## src/rtl/ps2_command_output.sv

```systemverilog
// Host-to-device PS/2 transmitter: inhibit, request-to-send, 8 data bits + odd parity + stop, then device ack.
// All outputs registered or decoded from state; device falling edges pace the data phase, with inter-edge timeout.
module ps2_command_output #(
    parameter int INHIBIT_CYCLES = 1500,
    parameter int RTS_CYCLES     = 30,
    parameter int TIMEOUT_CYCLES = 200000
) (
    input  logic       clk,
    input  logic       rst,
    input  logic [7:0] cmd_data,
    input  logic       cmd_valid,
    output logic       cmd_ready,
    input  logic       ps2_clk_negedge,
    input  logic       ps2_data,
    output logic       ps2_clk_oe,
    output logic       ps2_data_oe,
    output logic       cmd_busy,
    output logic       cmd_ack_strb,
    output logic       cmd_err_strb
);

    localparam int MAX_A = (INHIBIT_CYCLES > RTS_CYCLES) ? INHIBIT_CYCLES : RTS_CYCLES;
    localparam int MAX_C = (MAX_A > TIMEOUT_CYCLES) ? MAX_A : TIMEOUT_CYCLES;
    localparam int CW    = $clog2(MAX_C) + 1;

    typedef enum logic [2:0] {IDLE, INHIBIT, RTS, DATA, ACK} state_t;

    state_t        state, state_nxt;
    logic [CW-1:0] cnt, cnt_nxt;
    logic [3:0]    bit_cnt, bit_cnt_nxt;
    logic [3:0]    bit_inc;
    logic [7:0]    data_q, data_nxt;
    logic          parity_q, parity_nxt;
    logic          clk_oe_q, clk_oe_nxt;
    logic          data_oe_q, data_oe_nxt;
    logic          ack_q, ack_nxt;
    logic          err_q, err_nxt;

    always_ff @(posedge clk) begin
        if (rst) begin
            state     <= IDLE;
            cnt       <= '0;
            bit_cnt   <= '0;
            data_q    <= '0;
            parity_q  <= 1'b0;
            clk_oe_q  <= 1'b0;
            data_oe_q <= 1'b0;
            ack_q     <= 1'b0;
            err_q     <= 1'b0;
        end else begin
            state     <= state_nxt;
            cnt       <= cnt_nxt;
            bit_cnt   <= bit_cnt_nxt;
            data_q    <= data_nxt;
            parity_q  <= parity_nxt;
            clk_oe_q  <= clk_oe_nxt;
            data_oe_q <= data_oe_nxt;
            ack_q     <= ack_nxt;
            err_q     <= err_nxt;
        end
    end

    assign bit_inc = bit_cnt + 4'd1;

    always_comb begin
        state_nxt   = state;
        cnt_nxt     = cnt;
        bit_cnt_nxt = bit_cnt;
        data_nxt    = data_q;
        parity_nxt  = parity_q;
        clk_oe_nxt  = clk_oe_q;
        data_oe_nxt = data_oe_q;
        ack_nxt     = 1'b0;
        err_nxt     = 1'b0;
        case (state)
            IDLE: begin
                clk_oe_nxt  = 1'b0;
                data_oe_nxt = 1'b0;
                if (cmd_valid) begin
                    data_nxt   = cmd_data;
                    parity_nxt = ~^cmd_data;
                    cnt_nxt    = '0;
                    clk_oe_nxt = 1'b1;
                    state_nxt  = INHIBIT;
                end
            end
            INHIBIT: begin
                if (cnt == CW'(INHIBIT_CYCLES - 1)) begin
                    cnt_nxt     = '0;
                    data_oe_nxt = 1'b1;
                    state_nxt   = RTS;
                end else begin
                    cnt_nxt = cnt + 1'b1;
                end
            end
            RTS: begin
                if (cnt == CW'(RTS_CYCLES - 1)) begin
                    cnt_nxt     = '0;
                    bit_cnt_nxt = '0;
                    clk_oe_nxt  = 1'b0;
                    state_nxt   = DATA;
                end else begin
                    cnt_nxt = cnt + 1'b1;
                end
            end
            DATA, ACK: begin
                // An edge on the terminal-count cycle wins over the timeout.
                if (ps2_clk_negedge) begin
                    cnt_nxt = '0;
                    if (state == ACK) begin
                        ack_nxt   = ~ps2_data;
                        err_nxt   = ps2_data;
                        state_nxt = IDLE;
                    end else begin
                        bit_cnt_nxt = bit_inc;
                        if (bit_inc <= 4'd8) begin
                            data_oe_nxt = ~data_q[bit_inc[2:0] - 3'd1];
                        end else if (bit_inc == 4'd9) begin
                            data_oe_nxt = ~parity_q;
                        end else begin
                            data_oe_nxt = 1'b0;
                            state_nxt   = ACK;
                        end
                    end
                end else if (cnt == CW'(TIMEOUT_CYCLES - 1)) begin
                    cnt_nxt     = '0;
                    clk_oe_nxt  = 1'b0;
                    data_oe_nxt = 1'b0;
                    err_nxt     = 1'b1;
                    state_nxt   = IDLE;
                end else begin
                    cnt_nxt = cnt + 1'b1;
                end
            end
            default: begin
                clk_oe_nxt  = 1'b0;
                data_oe_nxt = 1'b0;
                state_nxt   = IDLE;
            end
        endcase
    end

    assign cmd_ready    = (state == IDLE);
    assign cmd_busy     = (state != IDLE);
    assign ps2_clk_oe   = clk_oe_q;
    assign ps2_data_oe  = data_oe_q;
    assign cmd_ack_strb = ack_q;
    assign cmd_err_strb = err_q;

endmodule

```

## config.mk

```make
export PLATFORM = asap7
export DESIGN_NAME = ps2_command_output
export DESIGN_NICKNAME = d
export VERILOG_FILES = /design/src/rtl/ps2_command_output.sv
export SDC_FILE = /design/constraint.sdc
export NUM_CORES = 1
export LEC_CHECK = 0
export BUFFER_PORTS_ARGS = -buffer_cell BUFx2_ASAP7_75t_R
export CAP_MARGIN = 20
export CORE_ASPECT_RATIO = 1.75
export CORE_MARGIN = 1
export CORE_UTILIZATION = 45
export CORNER = WC
export DETAILED_ROUTE_END_ITERATION = 12
export SKIP_CTS_REPAIR_TIMING = 1
export SYNTH_ARGS = -nofsm -noshare
export SYNTH_HDL_FRONTEND = slang
export SYNTH_SLANG_ARGS = --single-unit
```

## constraint.sdc

```tcl
# times in ps, capacitances in fF
create_clock -name clk -period 540 [get_ports clk]
set_input_delay 108 -clock clk [delete_from_list [all_inputs] [get_ports clk]]
set_output_delay 108 -clock clk [all_outputs]
set_load 2 [all_outputs]
```

## asap7_excerpts/config.mk

```make
# Excerpt of asap7/config.mk
# A value set with ?= is a default, which the design's own settings replace.
export DONT_USE_CELLS          = *x1p*_ASAP7* *xp*_ASAP7*
export DONT_USE_CELLS          += SDF* ICG*
export IO_PLACER_H             ?= M4
export IO_PLACER_V             ?= M5
export PLACE_DENSITY ?= 0.60
export MIN_ROUTING_LAYER       ?= M2
export MIN_CLK_ROUTING_LAYER   ?= M4
export MAX_ROUTING_LAYER       ?= M7
```

## asap7_excerpts/tech.lef

```lef
# Excerpt of asap7/lef/asap7_tech_1x_201209.lef
LAYER M1
  TYPE ROUTING ;
  DIRECTION VERTICAL ;
  PITCH 0.036 ;
  WIDTH 0.018 ;
END M1
LAYER M2
  TYPE ROUTING ;
  DIRECTION HORIZONTAL ;
  WIDTH 0.018 ;
  PITCH 0.045 0.036 ;
END M2
LAYER M3
  TYPE ROUTING ;
  DIRECTION VERTICAL ;
  PITCH 0.036 ;
  WIDTH 0.018 ;
END M3
LAYER M4
  TYPE ROUTING ;
  DIRECTION HORIZONTAL ;
  PITCH 0.048 ;
  WIDTH 0.024 ;
END M4
LAYER M5
  TYPE ROUTING ;
  DIRECTION VERTICAL ;
  PITCH 0.048 ;
  WIDTH 0.024 ;
END M5
LAYER M6
  TYPE ROUTING ;
  DIRECTION HORIZONTAL ;
  PITCH 0.064 ;
  WIDTH 0.032 ;
END M6
LAYER M7
  TYPE ROUTING ;
  DIRECTION VERTICAL ;
  PITCH 0.064 ;
  WIDTH 0.032 ;
  TYPE ROUTING ;
  DIRECTION VERTICAL ;
END M7
# Excerpt of asap7/lef/asap7sc7p5t_28_R_1x_220121a.lef
SITE asap7sc7p5t
  CLASS CORE ;
  SIZE 0.054 BY 0.270 ;
END asap7sc7p5t
```

## asap7_excerpts/setRC.tcl

```tcl
# Excerpt of asap7/setRC.tcl
# Resistance in kohm and capacitance in fF, per um of wire. Final timing uses extracted values instead.
set_layer_rc -layer M2 -resistance 4.62311E-02 -capacitance 1.84542E-01
set_layer_rc -layer M3 -resistance 3.63251E-02 -capacitance 1.53955E-01
set_layer_rc -layer M4 -resistance 2.03083E-02 -capacitance 1.89434E-01
set_layer_rc -layer M5 -resistance 1.93005E-02 -capacitance 1.71593E-01
set_layer_rc -layer M6 -resistance 1.18619E-02 -capacitance 1.76146E-01
set_layer_rc -layer M7 -resistance 1.25311E-02 -capacitance 1.47030E-01
set_wire_rc -signal -resistance 3.23151E-02 -capacitance 1.73323E-01
set_wire_rc -clock -resistance 5.13971E-02 -capacitance 1.44549E-01
```

## asap7_excerpts/cells.lib

```liberty
/* Excerpt of the cell library that the flow read, with its values unchanged. Cells: for some kinds
   of gate, the type with the most instances after synthesis (run 1). Some cells of the worst setup
   path after synthesis (run 1) are included. Delay tables are given for some arcs of that path, cut
   to the rows and columns near its slews and loads. Of an arc's conditions, only those that set its
   delay on the path are kept. Further tables are examples, with their first few index points only.
   Units and nominal conditions, the same in each file, are given once. Everything else is left out.
   */
/* asap7/lib/NLDM/asap7sc7p5t_AO_RVT_SS_nldm_211120.lib.gz */
library (asap7sc7p5t_AO_RVT_SS_nldm_211120) {
  delay_model : table_lookup;
  capacitive_load_unit (1,ff);
  leakage_power_unit : "1pW";
  time_unit : "1ps";
  voltage_unit : "1V";
  input_threshold_pct_fall : 50;
  input_threshold_pct_rise : 50;
  nom_temperature : 100;
  nom_voltage : 0.63;
  output_threshold_pct_fall : 50;
  output_threshold_pct_rise : 50;
  slew_lower_threshold_pct_fall : 10;
  slew_lower_threshold_pct_rise : 10;
  slew_upper_threshold_pct_fall : 90;
  slew_upper_threshold_pct_rise : 90;
  operating_conditions (PVT_0P63V_100C) {
    process : 1;
    temperature : 100;
    voltage : 0.63;
  }
  lu_table_template (delay_template_7x7_x1) {
    variable_1 : input_net_transition;
    variable_2 : total_output_net_capacitance;
  }
  cell (AO21x1_ASAP7_75t_R) {
    area : 0.08748;
    pin (Y) {
      direction : output;
      function : "(A1 * A2) + (B)";
      max_capacitance : 46.08;
      timing () {
        related_pin : "A2";
        timing_sense : positive_unate;
        timing_type : combinational;
        cell_fall (delay_template_7x7_x1) {
          index_1 ("10, 20");
          index_2 ("0.72, 1.44");
          values ( \
            "29.8134, 34.3991", \
            "32.7014, 37.2763" \
          );
        }
      }
    }
    pin (A1) {
      direction : input;
      capacitance : 0.514506;
    }
    pin (A2) {
      direction : input;
      capacitance : 0.528252;
    }
    pin (B) {
      direction : input;
      capacitance : 0.529141;
    }
  }
}
/* asap7/lib/NLDM/asap7sc7p5t_INVBUF_RVT_SS_nldm_220122.lib.gz */
library (asap7sc7p5t_INVBUF_RVT_SS_nldm_211120) {
  lu_table_template (delay_template_7x7_x1) {
    variable_1 : input_net_transition;
    variable_2 : total_output_net_capacitance;
  }
  cell (BUFx2_ASAP7_75t_R) {
    area : 0.0729;
    leakage_power () {
      value : 1885.9;
    }
    pin (Y) {
      direction : output;
      function : "A";
      max_capacitance : 92.16;
    }
    pin (A) {
      direction : input;
      capacitance : 0.5065;
    }
  }
  cell (BUFx6f_ASAP7_75t_R) {
    area : 0.1458;
    pin (Y) {
      direction : output;
      function : "A";
      max_capacitance : 184.32;
      timing () {
        related_pin : "A";
        timing_sense : positive_unate;
        timing_type : combinational;
        cell_fall (delay_template_7x7_x1) {
          index_1 ("5, 10, 20, 40");
          index_2 ("2.88, 5.76, 11.52");
          values ( \
            "23.4347, 26.8166, 32.4494", \
            "25.3251, 28.6431, 34.2268", \
            "28.8082, 32.1925, 37.8381", \
            "35.6888, 39.0962, 44.7122" \
          );
        }
      }
    }
    pin (A) {
      direction : input;
      capacitance : 1.11924;
    }
  }
  cell (INVx1_ASAP7_75t_R) {
    area : 0.04374;
    leakage_power () {
      value : 707.158;
    }
    pin (Y) {
      direction : output;
      function : "!A";
      max_capacitance : 46.08;
    }
    pin (A) {
      direction : input;
      capacitance : 0.578766;
    }
  }
}
/* asap7/lib/NLDM/asap7sc7p5t_SEQ_RVT_SS_nldm_220123.lib */
library (asap7sc7p5t_SEQ_RVT_SS_nldm_220123) {
  lu_table_template (delay_template_7x7) {
    variable_1 : input_net_transition;
    variable_2 : total_output_net_capacitance;
  }
  power_lut_template (passive_power_template_7x1) {
    variable_1 : input_transition_time;
  }
  cell (DFFHQNx1_ASAP7_75t_R) {
    area : 0.2916;
    leakage_power () {
      value : 3148.24;
    }
    pin (QN) {
      direction : output;
      function : "IQN";
      max_capacitance : 46.08;
      timing () {
        related_pin : "CLK";
        timing_sense : non_unate;
        timing_type : rising_edge;
        cell_fall (delay_template_7x7) {
          index_1 ("5, 10, 20");
          index_2 ("0.72, 1.44, 2.88");
          values ( \
            "68.9433, 77.2515, 90.3294", \
            "70.7562, 79.0601, 92.1511", \
            "74.375, 82.6789, 95.7604" \
          );
        }
      }
    }
    pin (CLK) {
      direction : input;
      capacitance : 0.446638;
      internal_power () {
        when : "(!D * !QN)";
        fall_power (passive_power_template_7x1) {
          index_1 ("5, 10, 20");
          values ( \
            "0.451302, 0.449199, 0.445102" \
          );
        }
      }
    }
    pin (D) {
      direction : input;
      capacitance : 0.524726;
    }
    ff (IQN,IQNN) {
      clocked_on : "CLK";
      next_state : "!D";
    }
  }
}
/* asap7/lib/NLDM/asap7sc7p5t_SIMPLE_RVT_SS_nldm_211120.lib.gz */
library (asap7sc7p5t_SIMPLE_RVT_SS_nldm_211120) {
  lu_table_template (delay_template_7x7_x1) {
    variable_1 : input_net_transition;
    variable_2 : total_output_net_capacitance;
  }
  power_lut_template (power_template_7x7_x1) {
    variable_1 : input_transition_time;
    variable_2 : total_output_net_capacitance;
  }
  cell (AND3x1_ASAP7_75t_R) {
    area : 0.08748;
    pin (Y) {
      direction : output;
      function : "(A * B * C)";
      max_capacitance : 46.08;
      timing () {
        related_pin : "C";
        timing_sense : positive_unate;
        timing_type : combinational;
        cell_fall (delay_template_7x7_x1) {
          index_1 ("10, 20, 40");
          index_2 ("0.72, 1.44");
          values ( \
            "23.9155, 27.985", \
            "27.5578, 31.6213", \
            "34.0864, 38.1808" \
          );
        }
      }
    }
    pin (A) {
      direction : input;
      capacitance : 0.548668;
    }
    pin (B) {
      direction : input;
      capacitance : 0.511133;
    }
    pin (C) {
      direction : input;
      capacitance : 0.510343;
    }
  }
  cell (NAND2x1_ASAP7_75t_R) {
    area : 0.08748;
    leakage_power () {
      value : 1019.9;
    }
    pin (Y) {
      direction : output;
      function : "(!A) + (!B)";
      max_capacitance : 46.08;
    }
    pin (A) {
      direction : input;
      capacitance : 0.924899;
    }
    pin (B) {
      direction : input;
      capacitance : 0.924444;
    }
  }
  cell (NOR2x2_ASAP7_75t_R) {
    area : 0.1458;
    pin (Y) {
      direction : output;
      function : "(!A * !B)";
      max_capacitance : 92.16;
      timing () {
        related_pin : "A";
        timing_sense : negative_unate;
        timing_type : combinational;
        cell_rise (delay_template_7x7_x1) {
          index_1 ("10, 20, 40, 80");
          index_2 ("1.44, 2.88");
          values ( \
            "15.4182, 20.1236", \
            "18.1916, 22.9273", \
            "21.93, 27.5243", \
            "26.4577, 33.5723" \
          );
        }
      }
    }
    pin (A) {
      direction : input;
      capacitance : 1.81013;
    }
    pin (B) {
      direction : input;
      capacitance : 1.92722;
    }
  }
  cell (OR5x2_ASAP7_75t_R) {
    area : 0.13122;
    pin (Y) {
      direction : output;
      function : "(A) + (B) + (C) + (D) + (E)";
      max_capacitance : 92.16;
      timing () {
        related_pin : "E";
        timing_sense : positive_unate;
        timing_type : combinational;
        cell_fall (delay_template_7x7_x1) {
          index_1 ("10, 20");
          index_2 ("2.88, 5.76");
          values ( \
            "95.9939, 108.587", \
            "97.9336, 110.562" \
          );
        }
      }
    }
    pin (A) {
      direction : input;
      capacitance : 0.482378;
    }
    pin (B) {
      direction : input;
      capacitance : 0.432073;
    }
    pin (C) {
      direction : input;
      capacitance : 0.430421;
    }
    pin (D) {
      direction : input;
      capacitance : 0.432765;
    }
    pin (E) {
      direction : input;
      capacitance : 0.470521;
    }
  }
  cell (XNOR2x1_ASAP7_75t_R) {
    area : 0.17496;
    pin (Y) {
      direction : output;
      function : "(A * B) + (!A * !B)";
      max_capacitance : 46.08;
      timing () {
        related_pin : "B";
        timing_sense : positive_unate;
        timing_type : combinational;
        when : "A";
        cell_fall (delay_template_7x7_x1) {
          index_1 ("20, 40");
          index_2 ("1.44, 2.88");
          values ( \
            "34.7693, 41.5887", \
            "41.4012, 48.2223" \
          );
        }
      }
    }
    pin (A) {
      direction : input;
      capacitance : 1.3931;
    }
    pin (B) {
      direction : input;
      capacitance : 1.40192;
    }
  }
  cell (XNOR2x2_ASAP7_75t_R) {
    area : 0.16038;
    leakage_power () {
      value : 3279.96;
    }
    pin (Y) {
      direction : output;
      function : "(A * B) + (!A * !B)";
      max_capacitance : 92.16;
      internal_power () {
        related_pin : "B";
        when : "!A";
        rise_power (power_template_7x7_x1) {
          index_1 ("5, 10");
          index_2 ("1.44, 2.88");
          values ( \
            "0.379542, 0.384957", \
            "0.376069, 0.38137" \
          );
        }
      }
    }
    pin (A) {
      direction : input;
      capacitance : 0.902191;
    }
    pin (B) {
      direction : input;
      capacitance : 0.858791;
    }
  }
}
```

### Word-level counts from Yosys, hierarchy flattened

Index checks and enable logic that the tools add are counted.

* add/subtract/negate cells: 3
* magnitude comparators: 2
* equality and inequality tests: 19
* multiplexer cells: 35
* bitwise operators: 8
* reductions and logical operators: 14

Operators with widths (count)
* $mux W19: 5
* $pmux W19 S4: 1
* $mux W3: 8
* $add A19 B1 Y19 const B: 1
* $eq A19 B11 Y1 const B: 1
* $eq A19 B18 Y1 const B: 1
* $eq A19 B5 Y1 const B: 1
* $ne A2 B2 Y1 const B: 7
* $mux W1: 13
* $mux W4: 3
* $pmux W3 S4: 1
* $reduce_and A4 Y1: 3
* $ne A4 B4 Y1 const B: 2
* $not A1 Y1: 8
* $pmux W4 S2: 1
* $reduce_xnor A8 Y1: 1
* $eq A3 B2 Y1 const B: 2
* $ne A3 B3 Y1 const B: 2
* $reduce_and A6 Y1: 1
* $add A4 B1 Y4 const B: 1
* $eq A4 B4 Y1 const B: 1
* $le A4 B4 Y1 const B: 1
* $lt A3 B4 Y1 const B: 1
* $pmux W1 S4: 1
* other kinds (12): 14

* flip-flop bits (word level): 39
* input bits: 13
* word-level logic and storage cells: 90

### Depth between registers and ports, before layout

Gate-level depths: netlist (run 1).

* depth after elaboration: 9
* gate-level depth with buffers: 9
* gate-level depth less buffers: 6

### Worst setup path after synthesis (run 1)

OpenSTA, ideal clock, no wires.

* kind: reg2reg
* start: register state[1]
* end: register cnt[17]
* setup time: 30.0 ps
* arrival time: 487.0 ps
* required time: 510.0 ps
* path slack: 23.0 ps
* cell stages (with the launch flop): 10
* period minus slack after synthesis: 517.0 ps
* path through: DFFHQNx1 BUFx6f AND3x1 BUFx6f AO21x1 BUFx6f OR5x2 OR5x1 XNOR2x1 NOR2x2

* elaborated cells between the ends (all ways): 10
* those cells by class: eq/ne (5); mux (1); reduce/logical (4)

RTL lines
* start: declaration: line 28 `state_t state, state_nxt;`
* start signal: assignment: line 51 `state <= state_nxt;`
* $logic_not A3 Y1 *
* via cmd_ready: line 12 `output logic cmd_ready,`
* $reduce_bool A4 Y1 (no source line) or $ne A2 B2 Y1 (tied branches)
* $reduce_and A2 Y1 (no source line)
* end signal: assignment: line 52 `cnt <= cnt_nxt;`
* end: declaration: line 29 `logic [CW-1:0] cnt, cnt_nxt;`

Mark *: on every way through the listed nets, which the timed path passes. The rest lies on a longest branch.
A chain may end at the register's enable or synchronous reset.

### Worst setup path after layout (run 1)

* start: register state[1]
* end: register cnt[16]

* word-level cells in the longest chain between the ends: 4
* elaborated cells between the ends (all ways): 10
* those cells by class: eq/ne (5); mux (1); reduce/logical (4)

Ends and longest elaborated chain
* $eq A3 B3 Y1 or $eq A3 B2 Y1 (tied branches): line 75 `case (state)`
* $reduce_or A2 Y1: line 75
* $reduce_bool A4 Y1 (no source line)
* $reduce_and A2 Y1 (no source line)

Several ways; a longest one is shown, not always the timed one.

### Use of the excerpt's cells after synthesis (run 1)

Instances and area
* DFFHQNx1: count 39, area 11.372 um2
* INVx1: count 25, area 1.094 um2
* NAND2x1: count 20, area 1.750 um2
* BUFx2: count 19, area 1.385 um2
* XNOR2x2: count 17, area 2.726 um2
* AO21x1: count 14, area 1.225 um2
* AND3x1: count 5, area 0.437 um2
* BUFx6f: count 4, area 0.583 um2
* NOR2x2: count 4, area 0.583 um2
* XNOR2x1: count 2, area 0.350 um2
* OR5x2: count 1, area 0.131 um2
* types not in the excerpt (21): count 115, area 12.087 um2
* total: count 265, area 33.724 um2

### Cell delays on the worst setup path before layout (run 1)

OpenSTA, ideal clock, no wires.

* kind: reg2reg
* clock arrival at the launching flip-flop: 0.0 ps

Arcs
* DFFHQNx1: pins CLK to QN, edge in and out rise to fall, slew at the input 0.0 ps, output load 1.12 fF, arc delay 71.7 ps, arrival at the output 71.7 ps
* BUFx6f: pins A to Y, edge in and out fall to fall, slew at the input 35.8 ps, output load 6.06 fF, arc delay 38.0 ps, arrival at the output 109.7 ps
* AND3x1: pins C to Y, edge in and out fall to fall, slew at the input 18.0 ps, output load 1.12 fF, arc delay 29.1 ps, arrival at the output 138.7 ps
* BUFx6f: pins A to Y, edge in and out fall to fall, slew at the input 17.1 ps, output load 6.21 fF, arc delay 31.6 ps, arrival at the output 170.3 ps
* AO21x1: pins A2 to Y, edge in and out fall to fall, slew at the input 17.8 ps, output load 1.12 fF, arc delay 34.6 ps, arrival at the output 204.9 ps
* BUFx6f: pins A to Y, edge in and out fall to fall, slew at the input 19.1 ps, output load 6.14 fF, arc delay 32.2 ps, arrival at the output 237.2 ps
* OR5x2: pins E to Y, edge in and out fall to fall, slew at the input 17.7 ps, output load 3.89 fF, arc delay 101.9 ps, arrival at the output 339.1 ps
* OR5x1: pins E to Y, edge in and out fall to fall, slew at the input 46.7 ps, output load 1.90 fF, arc delay 88.3 ps, arrival at the output 427.4 ps
* XNOR2x1: pins B to Y, edge in and out fall to fall, slew at the input 39.1 ps, output load 1.81 fF, arc delay 42.9 ps, arrival at the output 470.3 ps
* NOR2x2: pins A to Y, edge in and out fall to rise, slew at the input 29.8 ps, output load 0.52 fF, arc delay 16.8 ps, arrival at the output 487.0 ps

* arrival time: 487.0 ps
* required time: 510.0 ps
* path slack: 23.0 ps

==> run_results.csv, run 1 <==
group,metric,value,unit
status,outcome,"completed",
layout,area_growth,11.0,%
timing,max_freq,2030,MHz
placed_design,placed_area,36.3,um^2
setup_path,rr_startpoint,"state[1]",
grt,grt_overflow,0,
power_and_ir_drop,seqPwrFrac,0.377,
yosys,synth_top_area_frac,0.337,
timing,setup_viol,0,
setup_path,reg2reg_slack,47,ps
power_and_ir_drop,leakage,443,nW
setup_path,critPathLaunchType,"flip-flop",
placed_design,io_buffers,18,
yosys,synth_ff_type,"DFFHQNx1",
route,routed_wirelength,626,um
floorplanning,die_h,13.5,um
timing,setup_tns,0,ps
grt,grt_pass1_vias,2187,
timing,period_needed,493,ps
timing,clock_skew,5.54,ps
route,via_count,2281,
min_path,hold_path_end,"cmd_ack_strb",
timing,finalHoldViolCount,0,
grt,grt-busiest-layer,"M3",
min_path,hold_class,"in2reg",
cts,clock_path_buffers,2,
grt,grt_use_m4,0.0192,
floorplanning,row_count,42,
yosys,synth.most_common_cell,"DFFHQNx1",
power_and_ir_drop,power_frac_comb,0.401,
yosys,ys.warnings.count,1,
floorplanning,io_pins,19,
grt,track_usage,0.0738,
setup_path,endpoint_kind,"flip-flop",
min_path,holdPathStages,3,
yosys,yosysSeqAreaShare,0.337,
cts,cts_tree,"done",
route,drt-wirelength-per-cell,1.72,um
floorplanning,start_util,0.459,
route,postRouteAntennaNets,0,
grt,grt_pass1_wl,1030,um
layout,postLayoutCellArea,37.4,um^2
cts,cts_num_sinks,39,
route,first_pass_iters,3,
power_and_ir_drop,p_per_area,6510,mW/mm^2
timing,worst_pin_slew,215,ps
grt,grt_use_m3,0.175,
setup_path,rr_endpoint,"cnt[16]",
yosys,synth.cell_area,33.7,um^2
timing,fin_crit_sh,0.913,
route,route.detailed.drc,0,
yosys,synthCells,265,
timing,rsz0062_at_grt,"false",
cts,h-tree-depth,2,
power_and_ir_drop,ir_drop,1.98,mV
route,drt_iter0_markers,32,
setup_path,critPathRequiredTime,601,ps
floorplanning,die_area,115,um^2
layout,fillCellCount,414,
placed_design,place_hpwl,491,um
setup_path,crit_arrival,554,ps
power_and_ir_drop,power.internal,0.000158,W
yosys,syn_area_per_cell,0.127,um^2
min_path,min_from,"ps2_data",
setup_path,rr_worst_depth,6,
cts,cts_root_buffer,"BUFx4",
power_and_ir_drop,pwr-share-clk,0.221,
power_and_ir_drop,netSwitchingPower,0.0000857,W
grt,grt_max_degree,18,
job,drv_cap,0,
layout,nets,291,
floorplanning,core_region_area,73.5,um^2
cts,numCtsBuffers,5,
power_and_ir_drop,swShare,0.352,
layout,diodes,0,
route,vias_per_cell,6.28,
timing,slew_violations,0,
setup_path,critical_path_class,"reg2reg",
yosys,synth_fp_nets,278,
yosys,async_flop_share,0,
timing,maxSlewHeadroom,0.327,
grt,m2_usage,0.130,
placed_design,gp_congestion,0.542,
yosys,netlist_top_cells_count,"39 x DFFHQNx1, 25 x INVx1, 20 x NAND2x1",
setup_path,crit_path_max_fanout,8,
yosys,yosys.area.top_type,"DFFHQNx1",
cts,clk_pin_slew,35,ps
floorplanning,die_w,8.54,um
layout,layout-drive-gt1-share,0.326,
yosys,synth_seq_cells,39,
cts,worstSkewPairLatency,82,ps
yosys,netlist_top_cells_area,"DFFHQNx1 34%, XNOR2x2 8.1%, NAND2x1 5.2%",
yosys,synth_cell_types,32,
[layout by cell type, fill, tap and decap left out, types with 2 or more instances in the layout]
cell,netlist,routed
AND4x2,2,2
NAND2x1,20,20
OA21x2,3,3
BUFx10,0,3
OA211x2,15,15
AND5x1,2,2
AND2x2,4,4
OR2x2,5,5
AOI21x1,7,7
OR3x1,17,17
XNOR2x2,17,17
BUFx2,19,30
NOR2x2,4,4
AO21x1,14,14
OAI21x1,8,8
AOI211x1,2,2
OR5x1,2,2
DFFHQNx1,39,39
BUFx4,0,5
NOR2x1,14,14
OR4x1,10,10
AND3x1,5,5
NOR3x1,2,2
INVx1,25,25
AND4x1,15,15
XNOR2x1,2,2
[metal layers]
layer | routed length (um) | part of all wire
M2 | 200 | 0.32
M3 | 374 | 0.60
M4 | 28 | 0.045
M5 | 22 | 0.035
M6 | 0 | 0
M7 | 0 | 0
[worst max-delay path, cell delays in order, from the launching register on]
cell and delay, ps:
DFFHQNx1 113, BUFx2 53, OR3x1 59, AO21x1 45, OA211x2 74, NAND2x1 63, AND4x2 64
[cell type report]
cell class                 count  area, um^2  share of cell area
timing repair buffer          31        2.27              0.0608
clock buffer                   8        1.12              0.0300
multi-input combinational    176        19.1               0.511
inverter                      25        1.09              0.0292
tap                           84        2.45              0.0654
sequential                    39        11.4               0.304
[flip-flops by register name, indices dropped and copies added (netlist names)]
| register | cells |
|---|---|
| data_q | 8 |
| ps2_clk_oe | 1 |
| ps2_data_oe | 1 |
| cmd_ack_strb | 1 |
| bit_cnt | 4 |
| state | 3 |
| parity_q | 1 |
| cmd_err_strb | 1 |
| cnt | 19 |
[how the worst max path moves through the flow]
stage               startpoint       to  slack [ps]  cells past startpoint
finish                state[1]  cnt[16]          47                      6
global route          state[1]  cnt[16]          36                      6
CTS                     cnt[2]  cnt[17]          49                      6
detailed placement    state[0]  cnt[17]          50                      6
global placement      state[0]  cnt[17]          50                      6
floorplan             state[1]  cnt[17]          23                      9
[cells by family (layout without fill, tap and decap cells)]
| kind of cell | after synthesis | count (layout) | synth area share |
|---|---|---|---|
| buf+inv | 50 | 64 | 0.0960 |
| flops | 39 | 39 | 0.337 |
| compound gates | 52 | 52 | 0.172 |
| simple gates | 105 | 105 | 0.304 |
| xor+xnor | 19 | 19 | 0.0912 |
[power groups by stage]
| stage | clock network [W] | logic (W) | registers (W) |
|---|---|---|---|
| after global placement | 0 | 0.0000975 | 0.0000948 |
| after floorplan | 0 | 0.000101 | 0.0000891 |
| final | 0.0000539 | 0.0000978 | 0.0000919 |
| after detailed placement | 0 | 0.0000976 | 0.0000947 |
| after CTS | 0.0000549 | 0.0000981 | 0.0000919 |
| after global routing | 0.0000571 | 0.000103 | 0.0000926 |
[metrics by stage]
stage | worst slack (ps) | std cells | total power [W] | util | hold slack [ps]
after detailed placement | 50.0 | 355 | 0.000192 | 0.494 | 94.9
final | 46.8 | 363 | 0.000244 | 0.509 | 54.3
after CTS | 48.8 | 363 | 0.000245 | 0.509 | 53.3
after global routing | 36.1 | 363 | 0.000252 | 0.509 | 52.8
after floorplan | 23.0 | 265 | 0.000190 | - | 99.4
after global placement | 50.4 | 355 | 0.000192 | 0.494 | 93.1
Note: power is estimated with default switching activity, not from simulation.
==> inputs of run 2 (changes only) <==
--- a/config.mk
+++ b/config.mk
@@ -7,11 +7,14 @@
 export LEC_CHECK = 0
 export BUFFER_PORTS_ARGS = -buffer_cell BUFx2_ASAP7_75t_R
 export CAP_MARGIN = 20
+export CELL_PAD_IN_SITES_DETAIL_PLACEMENT = 1
+export CELL_PAD_IN_SITES_GLOBAL_PLACEMENT = 1
 export CORE_ASPECT_RATIO = 1.75
 export CORE_MARGIN = 1
 export CORE_UTILIZATION = 45
 export CORNER = WC
 export DETAILED_ROUTE_END_ITERATION = 12
+export PLACE_DENSITY_LB_ADDON = 0.1
 export SKIP_CTS_REPAIR_TIMING = 1
 export SYNTH_ARGS = -nofsm -noshare
 export SYNTH_HDL_FRONTEND = slang
==> constraint.sdc (replaced) <==
# times in ps, capacitances in fF
create_clock -name clk -period 540 [get_ports clk]
set_input_delay 54 -clock clk [delete_from_list [all_inputs] [get_ports clk]]
set_output_delay 54 -clock clk [all_outputs]
set_load 2 [all_outputs]
==> run 2 against run 1 <==
Compared with the run above:
- hold slack worse by 39 ps
- highest routed layer unchanged
- clock power is 1% lower
- via count is 0.35% lower
- die area stayed put
- final cell count is 0.28% lower
- clock-buffer cell count is 2 lower
- critical path type unchanged
- register-to-register slack worse by 3 ps
- global-route usage is 0.40 points higher
==> run_results.csv, run 2 (synthesized netlist as in run 1, its figures left out) <==
group,metric,value,unit
route,routed_wirelength,663,um
min_path,hold_class,"in2reg",
route,first_pass_iters,3,
job,drv_cap,0,
setup_path,critPathLaunchType,"flip-flop",
cts,worstSkewPairLatency,83,ps
timing,setup_tns,0,ps
route,drt-wirelength-per-cell,1.83,um
floorplanning,io_pins,19,
layout,fin_util,0.508,
timing,slew_violations,0,
grt,grt_overflow,0,
cts,clock_path_buffers,2,
power_and_ir_drop,ir_drop,2.17,mV
floorplanning,die_h,13.5,um
placed_design,pre_cts_slack,45.6,ps
layout,top_regs,"cnt x19, data_q x8, bit_cnt x4",
cts,cts_tree,"done",
floorplanning,row_count,42,
layout,regMostFlops,"cnt",
grt,grt_pass1_vias,2416,
placed_design,place_hpwl,522,um
layout,fillCellCount,520,
timing,max_freq,2010,MHz
floorplanning,die_area,115,um^2
layout,layout_common_cells,"39 x DFFHQNx1, 29 x BUFx2, 25 x INVx1",
route,via_count,2273,
setup_path,critPathRequiredTime,603,ps
power_and_ir_drop,leakage,442,nW
route,wl_m2,207,um
setup_path,endpoint_kind,"flip-flop",
floorplanning,core_region_area,73.5,um^2
grt,grt_pass1_wl,1110,um
placed_design,placed_area,36.2,um^2
route,route.detailed.drc,0,
grt,grt_max_degree,21,
layout,area_growth,10.8,%
timing,setup_viol,0,
layout,mostFrequentLayoutCell,"DFFHQNx1",
power_and_ir_drop,p_per_area,6510,mW/mm^2
timing,worst_pin_slew,221,ps
floorplanning,die_w,8.54,um
timing,fin_crit_sh,0.920,
status,outcome,"completed",
setup_path,crit_path_max_fanout,9,
placed_design,io_buffers,18,
setup_path,crit_arrival,559,ps
layout,nets,290,
timing,finalHoldViolCount,0,
route,m4WireLength,20,um
timing,finalWorstSetupSlack,43.4,ps
layout,postLayoutCellArea,37.4,um^2
cts,numCtsBuffers,5,
route,drt_iter0_markers,34,
cts,cts_root_buffer,"BUFx4",
timing,maxSlewHeadroom,0.309,
floorplanning,start_util,0.459,
cts,cts_num_sinks,39,
timing,rsz0062_at_grt,"false",
layout,largest_reg_flops,19,
timing,period_needed,497,ps
route,routed.top_layer,"M5",
grt,track_usage,0.0777,
placed_design,gp_congestion,0.545,
route,wl_m3,411,um
layout,diodes,0,
route,vias_per_cell,6.28,
cts,h-tree-depth,2,
layout,layout-drive-gt1-share,0.324,
setup_path,critical_path_class,"reg2reg",
timing,clock_skew,6.36,ps
cts,clk_pin_slew,37,ps
route,postRouteAntennaNets,0,
-- run 2: changes by cell type in the layout (fill, tap and decap cells not counted) --
cell	delta
BUFx3	-1
BUFx24	+1
INVx3	+2
BUFx5	+1
BUFx10	-3
BUFx2	-1
-- run 2: power breakdown --
group          switching, W  leakage, nW  internal (W)
clock             0.0000244         20.3     0.0000289
combinational     0.0000533          320     0.0000446
sequential       0.00000949          102     0.0000820
-- run 2: path summary, 6_finish.rpt --
check	slack (ps)	endpoint	cells past startpoint	start
worst max register to register	43	cnt[17]	6	state[1]
worst max-delay path	43	cnt[17]	6	state[1]
worst min register to register	97	ps2_data_oe	3	ps2_data_oe
worst min-delay path	16	bit_cnt[0]	2	rst
-- run 2: metal layers --
layer / vias up / global-route usage
M1: 934 / -
M2: 1266 / 0.130
M3: 55 / 0.194
M4: 18 / 0.0155
M5: 0 / 0.0294
M6: 0 / 0
M7: - / 0
-- run 2: worst max-delay path, cell delays in order (launching register included) --
cell and delay, ps:
DFFHQNx1 127, AND3x1 49, AO21x1 40, OR5x2 108
OR5x1 90, XNOR2x1 44, NOR2x2 17
-- run 2: final cells by class --
| type | instances | area (um^2) | area share |
|---|---|---|---|
| clock buffers | 6 | 0.948 | 0.0254 |
| flip-flops and latches | 39 | 11.4 | 0.304 |
| clock inverters | 2 | 0.146 | 0.00390 |
| well taps | 84 | 2.45 | 0.0656 |
| repair buffers | 30 | 2.23 | 0.0597 |
| inverters | 25 | 1.09 | 0.0293 |
| multi-input cells | 176 | 19.1 | 0.512 |
-- run 2: stage by stage --
step	hold slack, ps	cells	power, W
global placement	94.7	353	0.000193
finish	15.8	362	0.000243
CTS	-1.34	361	0.000245
global route	14.0	362	0.000253
detailed placement	94.5	353	0.000193
floorplan	64.2	265	0.000190
